### config.mk
export PLATFORM = ihp-sg13g2
export DESIGN_NAME = anton_neopixel_sequencer
export DESIGN_NICKNAME = d
export VERILOG_FILES = /design/src/rtl/anton_neopixel_sequencer.sv
export SDC_FILE = /design/constraint.sdc
export NUM_CORES = 1
export LEC_CHECK = 0
export CORE_MARGIN = 20
export CORE_UTILIZATION = 45
export CTS_BUF_LIST = sg13g2_buf_8
export DETAILED_ROUTE_END_ITERATION = 12
export DONT_BUFFER_PORTS = 1
export SLEW_MARGIN = 40
export SYNTH_ARGS = -nofsm -noshare
export SYNTH_HDL_FRONTEND = slang
export SYNTH_SLANG_ARGS = --single-unit
### constraint.sdc
create_clock -name clk6mhz -period 3.6 [get_ports clk6mhz]
set_clock_uncertainty 0.15 [all_clocks]
set_input_delay 0.72 -clock clk6mhz [delete_from_list [all_inputs] [get_ports clk6mhz]]
set_output_delay 0.72 -clock clk6mhz [all_outputs]
set_load 0.01 [all_outputs]
### src/rtl/anton_neopixel_sequencer.sv
// Bit/pixel/frame sequencer for the NeoPixel stream encoder: walks the buffer in
// 8-tick bit slots and inserts the forced-low latch gap between frames.
module anton_neopixel_sequencer #(
    parameter  int BUFFER_END  = 10,
    parameter  int RESET_DELAY = 320,
    localparam int BUFFER_BITS = $clog2(BUFFER_END + 1),
    localparam int DELAY_BITS  = $clog2(RESET_DELAY + 1)
) (
    input  logic                   clk6mhz,
    input  logic                   resetN,
    input  logic                   regCtrlRun,
    input  logic                   regCtrlLoop,
    input  logic                   regCtrl32bit,
    input  logic [BUFFER_BITS-1:0] regMax,
    output logic                   state,
    output logic [BUFFER_BITS-1:0] pixelIndex,
    output logic [4:0]             pixelBitIndex,
    output logic [2:0]             bitPatternIndex,
    output logic                   streamSyncOf,
    output logic                   regCtrlRunClr
);

    typedef enum logic {
        ENUM_STATE_RESET    = 1'b0,
        ENUM_STATE_TRANSMIT = 1'b1
    } state_e;

    localparam logic [BUFFER_BITS-1:0] BUF_END_L = BUFFER_BITS'(BUFFER_END);
    localparam logic [DELAY_BITS-1:0]  GAP_LAST  = DELAY_BITS'(RESET_DELAY - 1);

    state_e                 state_q;
    logic [BUFFER_BITS-1:0] pixel_q;
    logic [4:0]             bit_q;
    logic [2:0]             pattern_q;
    logic [DELAY_BITS-1:0]  gap_q;
    logic                   sync_q;
    logic                   run_clr_q;

    logic [BUFFER_BITS-1:0] eff_max;
    logic [BUFFER_BITS-1:0] pixel_d;
    logic                   pixel_last;
    logic                   frame_end;

    // A ">=" compare (rather than equality) keeps pixelIndex bounded even if
    // regMax is lowered underneath a running frame.
    always_comb begin
        eff_max    = (regMax > BUF_END_L) ? BUF_END_L : regMax;
        pixel_last = regCtrl32bit ? (pixel_q[BUFFER_BITS-1:2] >= eff_max[BUFFER_BITS-1:2])
                                  : (pixel_q >= eff_max);
        frame_end  = (pattern_q == 3'd7) && (bit_q == 5'd23) && pixel_last;
        pixel_d    = regCtrl32bit ? ({pixel_q[BUFFER_BITS-1:2], 2'b00} + BUFFER_BITS'(4))
                                  : (pixel_q + BUFFER_BITS'(1));
    end

    always_ff @(posedge clk6mhz or negedge resetN) begin
        if (!resetN) begin
            state_q   <= ENUM_STATE_RESET;
            pixel_q   <= '0;
            bit_q     <= '0;
            pattern_q <= '0;
            gap_q     <= '0;
            sync_q    <= 1'b0;
            run_clr_q <= 1'b0;
        end else begin
            sync_q    <= 1'b0;
            run_clr_q <= 1'b0;
            if (state_q == ENUM_STATE_RESET) begin
                pixel_q   <= '0;
                bit_q     <= '0;
                pattern_q <= '0;
                if (!regCtrlRun) begin
                    gap_q <= '0;
                end else if (gap_q == GAP_LAST) begin
                    gap_q   <= '0;
                    state_q <= ENUM_STATE_TRANSMIT;
                end else begin
                    gap_q <= gap_q + DELAY_BITS'(1);
                end
            end else if (!regCtrlRun || frame_end) begin
                // Aborting on Run low is silent; only a completed frame reports sync.
                state_q   <= ENUM_STATE_RESET;
                pixel_q   <= '0;
                bit_q     <= '0;
                pattern_q <= '0;
                gap_q     <= '0;
                sync_q    <= regCtrlRun;
                run_clr_q <= regCtrlRun && !regCtrlLoop;
            end else begin
                pattern_q <= pattern_q + 3'd1;
                if (pattern_q == 3'd7) begin
                    if (bit_q == 5'd23) begin
                        bit_q   <= '0;
                        pixel_q <= pixel_d;
                    end else begin
                        bit_q <= bit_q + 5'd1;
                    end
                end
            end
        end
    end

    assign state           = state_q;
    assign pixelIndex      = pixel_q;
    assign pixelBitIndex   = bit_q;
    assign bitPatternIndex = pattern_q;
    assign streamSyncOf    = sync_q;
    assign regCtrlRunClr   = run_clr_q;

endmodule
Word-level counts from Yosys, hierarchy flattened
Cells that the tools add are included.

Register bits: 24. Input bits: 9. Output and inout bits: 15. Logic and storage cells: 53.

Add/subtract/negate cells: 5. $lt $le $gt $ge: 3. Eq/ne operators: 6. Mux-type cells: 25. Reductions and logical operators: 7.

Operators with widths (count): 9-bit two-way mux (4); 4-bit two-way mux (6); 5-bit two-way mux (4); 9-bit by 1-bit adder with 9-bit output, second input constant (1); 9-bit == test, second input constant (1); 1-bit two-way mux (9); 3-bit two-way mux (2); 3-bit by 1-bit != test with 1-bit output, second input constant (2); 5-bit by 1-bit adder with 5-bit output, second input constant (1); 5-bit == test, second input constant (1); 4-bit by 1-bit adder with 4-bit output, second input constant (1); 4-bit by 3-bit adder with 4-bit output, second input constant (1); 4-bit greater-or-equal comparator (1); 4-bit > comparator, second input constant (1); 3-bit by 1-bit adder with 3-bit output, second input constant (1); 3-bit == test, second input constant (1); 1-bit logical AND (3); 2-bit greater-or-equal comparator (1); 1-bit logical NOT (2); 2-bit by 1-bit != test with 1-bit output, second input constant (1); 2-bit AND reduction (1); 1-bit logical OR (1).

Logic depth before layout (Yosys ltp)
Gate-level depths: netlist (run 1).

Word-level depth: 8. Mapped depth: 7. Depth with buffers taken out: 5.

Least setup slack after synthesis (run 1)
No wires, ideal clock.

Path kind: input to register. Start: input port regMax[3]. End: register pixel_q[3] (netlist: pixelIndex[3]). Library setup time: 0.121 ns. Data arrival time: 1.515 ns. Data required time: 3.329 ns. Path slack: 1.814 ns. Cell stages on the path: 7. Buffers on the path: 2. Cell sequence: nand2b_1 a221oi_1 and3_1 o21ai_1 buf_2 buf_2 nor2_1.

Longest elaborated chain between the ends: 8. Elaborated cells between the ends (all ways): 12. Classes of those cells: order compare (3); eq/ne (2); mux (4); reduce/logical (3).

Ends and longest elaborated chain: start, declared (RTL line 14) `input logic [BUFFER_BITS-1:0] regMax,`; 4-bit > comparator (RTL line 47) `eff_max = (regMax > BUF_END_L) ? BUF_END_L : regMax;`; 4-bit two-way mux * (RTL line 47); 4-bit greater-or-equal comparator or 2-bit greater-or-equal comparator (tied branches) (RTL line 49, 48); 1-bit two-way mux * (RTL line 48) `pixel_last = regCtrl32bit ? (pixel_q[BUFFER_BITS-1:2] >= eff_max[BUFFER_BITS-1:2])`; 1-bit logical AND * (RTL line 50) `frame_end = (pattern_q == 3'd7) && (bit_q == 5'd23) && pixel_last;`; 1-bit logical OR * (RTL line 79) `end else if (!regCtrlRun || frame_end) begin`; 3-bit by 1-bit != test with 1-bit output (no line) or 4-bit two-way mux (tied branches); 2-bit AND reduction (no line) or 4-bit two-way mux (tied branches); end signal, assigned (RTL line 93) `pixel_q <= pixel_d;`; end, declared (RTL line 32) `logic [BUFFER_BITS-1:0] pixel_q;`.

Every way passes the cells marked *; elsewhere a longest branch is shown, timed or not. A chain may end at the register's enable or synchronous reset.

Final worst setup path (run 1)
Start: input port regMax[3]. End: register pattern_q[1] (netlist: bitPatternIndex[1]).

Longest elaborated chain between the ends: 8. Elaborated cells between the ends (all ways): 9. Classes of those cells: order compare (3); mux (4); reduce/logical (2).

Ends and longest elaborated chain: 4-bit > comparator (RTL line 47); 4-bit two-way mux * (RTL line 47); 4-bit greater-or-equal comparator or 2-bit greater-or-equal comparator (tied branches) (RTL line 49, 48); 1-bit two-way mux * (RTL line 48); 1-bit logical AND * (RTL line 50); 1-bit logical OR * (RTL line 79); 3-bit two-way mux * (RTL line 79); 3-bit two-way mux * (RTL line 67) `if (state_q == ENUM_STATE_RESET) begin`; end signal, assigned (RTL line 89) `pattern_q <= pattern_q + 3'd1;`; end, declared (RTL line 34) `logic [2:0] pattern_q;`.

Marked as above.

==> metrics, run 1 <==
status completed; aggregate global-route resource usage 4.61%; Core ar. 4870 sq um; Max-slew headroom 84.2%; pins over their fanout limit 0; hold_buf cts 0; Boundary Pins 24; VDD IR max 2220 uV; Fillers 269; number of synthesized register bits 24; sequential power share 67.9%; Root Buffer buf_8; dominant synthesized flop cell dfrbpq_1; DIE AREA 12500 sq um; share of cells above drive strength 1 4.08%; number of global-route vias before repair 986; mux cell area share after synthesis 0.783%; antenna viol nets, final 0; antenna cells 0; Post-DP HPWL 2.92 mm; Total Power 0.539 mW; first-pass GRT wire length 6.20 mm; Hold Crit Class reg2reg; Critical Path Sink Type register; die height 112 um; Taps Inserted 0; Min Clock Period, post-route 1.90 ns; Critical Path RT 3.47 ns; DRC 0; final setup vio count 0; Congestion Overflow GR 0; Critical Path Source Type primary input; initial antenna violation count 0; final worst-path setup slack 1.70 ns; most frequent cell after synthesis dfrbpq_1; XOR/XNOR share of the synthesized area 5.01%; Die W 112 um; DP Worst Slack 1.55 ns; Int Pwr 0.471 mW; library cells used by synthesis 25; fin util 49.8%; maximum fanout along the worst path 8; Leakage 165 nW; Clk pwr share 30.1%; Fin. Hold Viols 0; TritonCTS Sinks 24; Psw 0.0672 mW; Gate Count Post-Synth 143; CTS H-tree depth 2; Multi-input gate area 1070 sq um; TritonRoute pass-1 iters 4; Syn Area/Cell 16.2 sq um; main area contributors after synthesis dfrbpq_1 (51%), nor2_1 (6.0%), o21ai_1 (4.3%); Simple-Gate Fraction of Synth Area 27.1%; gpl congestion 0.510; logic gate share of total power 2.0%; Post-synth top cells dfrbpq_1 (24), nor2_1 (19), o21ai_1 (11), nand2b_1 (10); Mapped Nets 152; worst endpoint data arrival time 1.77 ns; Vias 1016; Synth Cell Area 2320 sq um; Longest Clk Path Bufs 2; nets@finish 158; clock latency on the worst-skew pair 0.14 ns; P&R area growth vs syn 4.62%; PD cells 222 nW/um^2; CTS Buf Count 5; drt wl/cell 25.9 um; type of the worst setup path in2reg; crit share post-route 52.8%; DRT iter0 DRCs 48; Post-CTS Setup Bufs 0; number of max-cap violations 0; PostCTS Resize Cnt 0; Buffers on Ports 0; RSZ-0062 raised after global routing false; Seq/Total Area, Yosys 50.7%; max frequency 526 MHz; Worst-Margin Slew 0.396 ns; Reg area 1180 sq um; largest net degree at the start of global routing 25; switching portion of total power 12.5%; setup tns final 0 ns; final wirelength 3.81 mm; clock-pin slew on the worst setup and hold paths 0.03 ns; Ys Warns 1; initial core utilization 47.6%; Compound-Gate Fraction of Synth Area 13.2%; most area-hungry cell type in the Yosys netlist dfrbpq_1; max-slew violations 0; Hold Worst Slack 0.181 ns; DR vias/cell 6.91; area share of the largest cell type after synthesis 50.7%; largest family of logic cells by synthesized area simple AND/OR/NAND/NOR gates; # rows 18; CTS tree done
kinds of logic (layout without fill, tap and decap cells):
| group | Yosys count | in the layout |
|---|---|---|
| DFF | 24 | 24 |
| xor gates and xnor gates | 8 | 8 |
| muxes | 1 | 1 |
| AOI/OAI and AO/OA | 29 | 29 |
| and+or+nand+nor | 69 | 69 |
| buffers and inverters | 12 | 16 |
metrics by stage:
step / area [sq um] / std cells
6_report: 2420 / 147
2_1_floorplan: 2320 / 143
4_1_cts: 2420 / 147
5_1_grt: 2420 / 147
3_5_place_dp: 2310 / 142
3_3_place_gp: 2310 / 142
layout make-up:
| type | instances | share of cell area [%] |
|---|---|---|
| sequential | 24 | 48.5 |
| timing repair buffer | 2 | 0.599 |
| inverter | 9 | 2.02 |
| multi-input combinational | 107 | 44.0 |
| clock buffer | 5 | 4.87 |
routing by layer:
metal / vias up / track usage [%] / wire [um]
Metal5: - / 0 / 0
Metal4: 0 / 0 / 132
Metal3: 33 / 7.27 / 1670
Metal2: 450 / 11.8 / 2010
Metal1: 533 / - / -
cell usage in the layout (no fill, tap or decap):
master,netlist,final
nor2b_1,1,1
inv_1,9,9
a221oi_1,5,5
xnor2_1,5,5
nand2b_1,10,10
nand2_1,6,6
xor2_1,3,3
and4_2,1,1
nand3_1,7,7
buf_1,1,2
or4_1,1,1
a21oi_1,9,9
mux2_1,1,1
nor2_1,19,19
o21ai_1,11,11
and2_1,2,2
or2_1,4,4
and4_1,3,3
a21o_1,4,4
nand3b_1,1,1
dfrbpq_1,24,24
and3_1,1,1
nor3_1,7,7
buf_8,0,5
nand4_1,6,6
power by group through the flow:
stage | registers, mW | clock network (mW) | logic (mW)
final | 0.366 | 0.162 | 0.0107
after global routing | 0.365 | 0.176 | 0.0121
after CTS | 0.365 | 0.167 | 0.0107
after detailed placement | 0.369 | 0 | 0.0107
after global placement | 0.369 | 0 | 0.0101
after floorplan | 0.368 | 0 | 0.00907
worst paths after layout:
path                       cells after the start                 end               start  slack (ns)
setup reg to reg                               6  bitPatternIndex[1]  bitPatternIndex[0]        1.75
setup / recovery                               6  bitPatternIndex[1]           regMax[3]        1.70
hold reg to reg                                2            gap_q[3]            gap_q[3]        0.18
max in group asynchronous                      0       pixelIndex[2]              resetN        2.75
hold / removal                                 2            gap_q[3]            gap_q[3]        0.18
min in group asynchronous                      0            gap_q[5]              resetN        0.53
registers in the layout, indices dropped and copies added (netlist names):
register / flops
regCtrlRunClr: 1
pixelBitIndex: 5
gap_q: 9
streamSyncOf: 1
state: 1
bitPatternIndex: 3
pixelIndex: 4
worst max-delay path, cell delays in order:
cell and delay, ns:
nand2b_1 0.07, a221oi_1 0.24, and3_1 0.23, o21ai_1 0.23
buf_1 0.20, nor2_1 0.08
Power figures use the tool's default switching activity.
==> run 2, diff against run 1 <==
==> constraint.sdc (replaced) <==
create_clock -name clk6mhz -period 1.75 [get_ports clk6mhz]
set_clock_uncertainty 0.15 [all_clocks]
set_input_delay 0.35 -clock clk6mhz [delete_from_list [all_inputs] [get_ports clk6mhz]]
set_output_delay 0.35 -clock clk6mhz [all_outputs]
set_load 0.01 [all_outputs]
==> metrics, run 2 (synthesis results as in run 1) <==
logic gate share of total power 2.0% (about the same); P&R area growth vs syn 5.87% (was 4.62%); switching portion of total power 13.1% (was 12.5%); CTS Buf Count 5 (unchanged); gpl congestion 0.508 (was 0.510); Min Clock Period, post-route 1.59 ns; antenna cells 0 (unchanged); crit share post-route 90.7%; CTS tree done (unchanged); PD cells 455 nW/um^2 (was 222 nW/um^2); Top reg by flops gap_q (unchanged); max reg flops 9 (unchanged); DR vias/cell 6.75 (was 6.91); number of global-route vias before repair 1063 (was 986); Int Pwr 0.970 mW (was 0.471 mW); pins over their fanout limit 0 (unchanged); Critical Path Source Type register (was primary input); Cell Count Post-Placement 146 (was 142); RSZ-0062 raised after global routing false (unchanged); most frequent cells in the layout dfrbpq_1 (24), nor2_1 (19), o21ai_1 (11) (unchanged); hold_buf cts 0 (unchanged); Vias 1019 (was 1016); largest net degree at the start of global routing 25 (unchanged); VDD IR max 3840 uV (was 2220 uV); sequential power share 67.4% (was 67.9%); Critical Path RT 1.60 ns (was 3.47 ns); worst endpoint data arrival time 1.44 ns (was 1.77 ns); first-pass GRT wire length 6.53 mm (was 6.20 mm); critical-path cell list and4_2, nand4_1, o21ai_1, nand4_1, a221oi_1 (was nand2b_1, a221oi_1, and3_1, o21ai_1, buf_1, nor2_1); Leakage 157 nW (was 165 nW); DIE AREA 12500 sq um (unchanged); DRT iter0 DRCs 49 (was 48); Critical Path Sink Type register (unchanged); CP max-delay cell o21ai_1 (was a221oi_1); initial antenna violation count 0 (unchanged); max-slew violations 0 (unchanged); commonest non-fill, non-tap cell in the layout dfrbpq_1 (unchanged); CTS H-tree depth 2 (unchanged); final wirelength 3.90 mm (was 3.81 mm); Buffers on Ports 0 (unchanged); Taps Inserted 0 (unchanged); Root Buffer buf_8 (unchanged); aggregate global-route resource usage 4.75% (was 4.61%); initial core utilization 47.6% (unchanged); Hold Crit Class in2reg (was reg2reg); TritonRoute pass-1 iters 4 (unchanged); TritonCTS Sinks 24 (unchanged); Die W 112 um (unchanged); nets@finish 162 (was 158); antenna viol nets, final 0 (unchanged); max frequency 630 MHz; drt wl/cell 25.8 um (was 25.9 um); Critical R2R Launch bitPatternIndex[2] (was bitPatternIndex[0]); setup tns final 0 ns (unchanged); final setup vio count 0 (unchanged); Max-slew headroom 87.0% (was 84.2%); CP max stage delay 0.31 ns (was 0.24 ns); Fin. Hold Viols 0 (unchanged); share of cells above drive strength 1 3.97% (was 4.08%); maximum fanout along the worst path 6 (was 8); DRC 0 (unchanged); Post-CTS Setup Bufs 0 (unchanged); # rows 18 (unchanged); Congestion Overflow GR 0 (unchanged); Clk pwr share 30.6% (was 30.1%); Worst-Margin Slew 0.325 ns (was 0.396 ns); CP dominant cell by count nand4_1; PostCTS Resize Cnt 0 (unchanged); Crit. Startpoint bitPatternIndex[2] (was regMax[3]); Post-DP HPWL 2.94 mm (was 2.92 mm); Hold Startpoint regCtrlLoop (was gap_q[3]); number of max-cap violations 0 (unchanged); clock latency on the worst-skew pair 0.14 ns (about the same); Boundary Pins 24 (unchanged); Longest Clk Path Bufs 2 (unchanged); status completed (unchanged); type of the worst setup path reg2reg (was in2reg); die height 112 um (unchanged); clock-pin slew on the worst setup and hold paths 0.03 ns (about the same); final std cells w/o fill 151 (was 147); Core ar. 4870 sq um (unchanged); Total Power 1.12 mW (was 0.539 mW); Psw 0.146 mW (was 0.0672 mW)
-- run 2: cell count changes in the layout (fill, tap and decap cells not counted) --
cell	delta
buf_1	+4
-- run 2: cell type report --
class	instances	area (sq um)
inverters	9	49.0
multi-input cells	107	1070
clock buffers	5	118
flip-flops and latches	24	1180
fillers	299	2410
repair buffers	6	43.5
-- run 2: worst paths after layout --
check                                    to  slack (ns)  cells after the start
max                                gap_q[8]        0.16                      5
min                           regCtrlRunClr        0.12                      1
max reg2reg                        gap_q[8]        0.16                      5
min reg2reg                        gap_q[3]        0.17                      2
max in group asynchronous  pixelBitIndex[0]        1.27                      0
min in group asynchronous          gap_q[4]        0.16                      0
-- run 2: layer usage --
| metal | vias to the layer above | routed length (um) | global-route usage [%] |
|---|---|---|---|
| Metal1 | 542 | - | - |
| Metal2 | 454 | 2060 | 12.1 |
| Metal3 | 23 | 1700 | 7.30 |
| Metal4 | 0 | 139 | 0.235 |
| Metal5 | - | 0 | 0 |
-- run 2: worst max-delay path: cells and delay by family, from the launching register on --
kind	cells	cell delay [ns]
simple gates	3	0.61
compound gates	2	0.46
flops	1	0.23
-- run 2: power groups by stage --
stage                     sequential (mW)  clock, mW  combinational, mW
after floorplan                     0.758          0             0.0186
after global placement              0.758          0             0.0217
after detailed placement            0.758          0             0.0222
after CTS                           0.752      0.352             0.0224
after global routing                0.752      0.370             0.0252
final                               0.752      0.342             0.0223
-- run 2: through the flow --
| step | hold slack, ns | area [sq um] | setup WS (ns) | util (%) |
|---|---|---|---|---|
| after detailed placement | 0.171 | 2340 | 0.147 | 48.0 |
| after CTS | 0.110 | 2450 | 0.147 | 50.4 |
| after floorplan | 0.146 | 2320 | 0.321 | - |
| after global routing | 0.112 | 2450 | 0.00529 | 50.4 |
| after global placement | 0.167 | 2340 | 0.164 | 48.0 |
| final | 0.116 | 2450 | 0.162 | 50.4 |
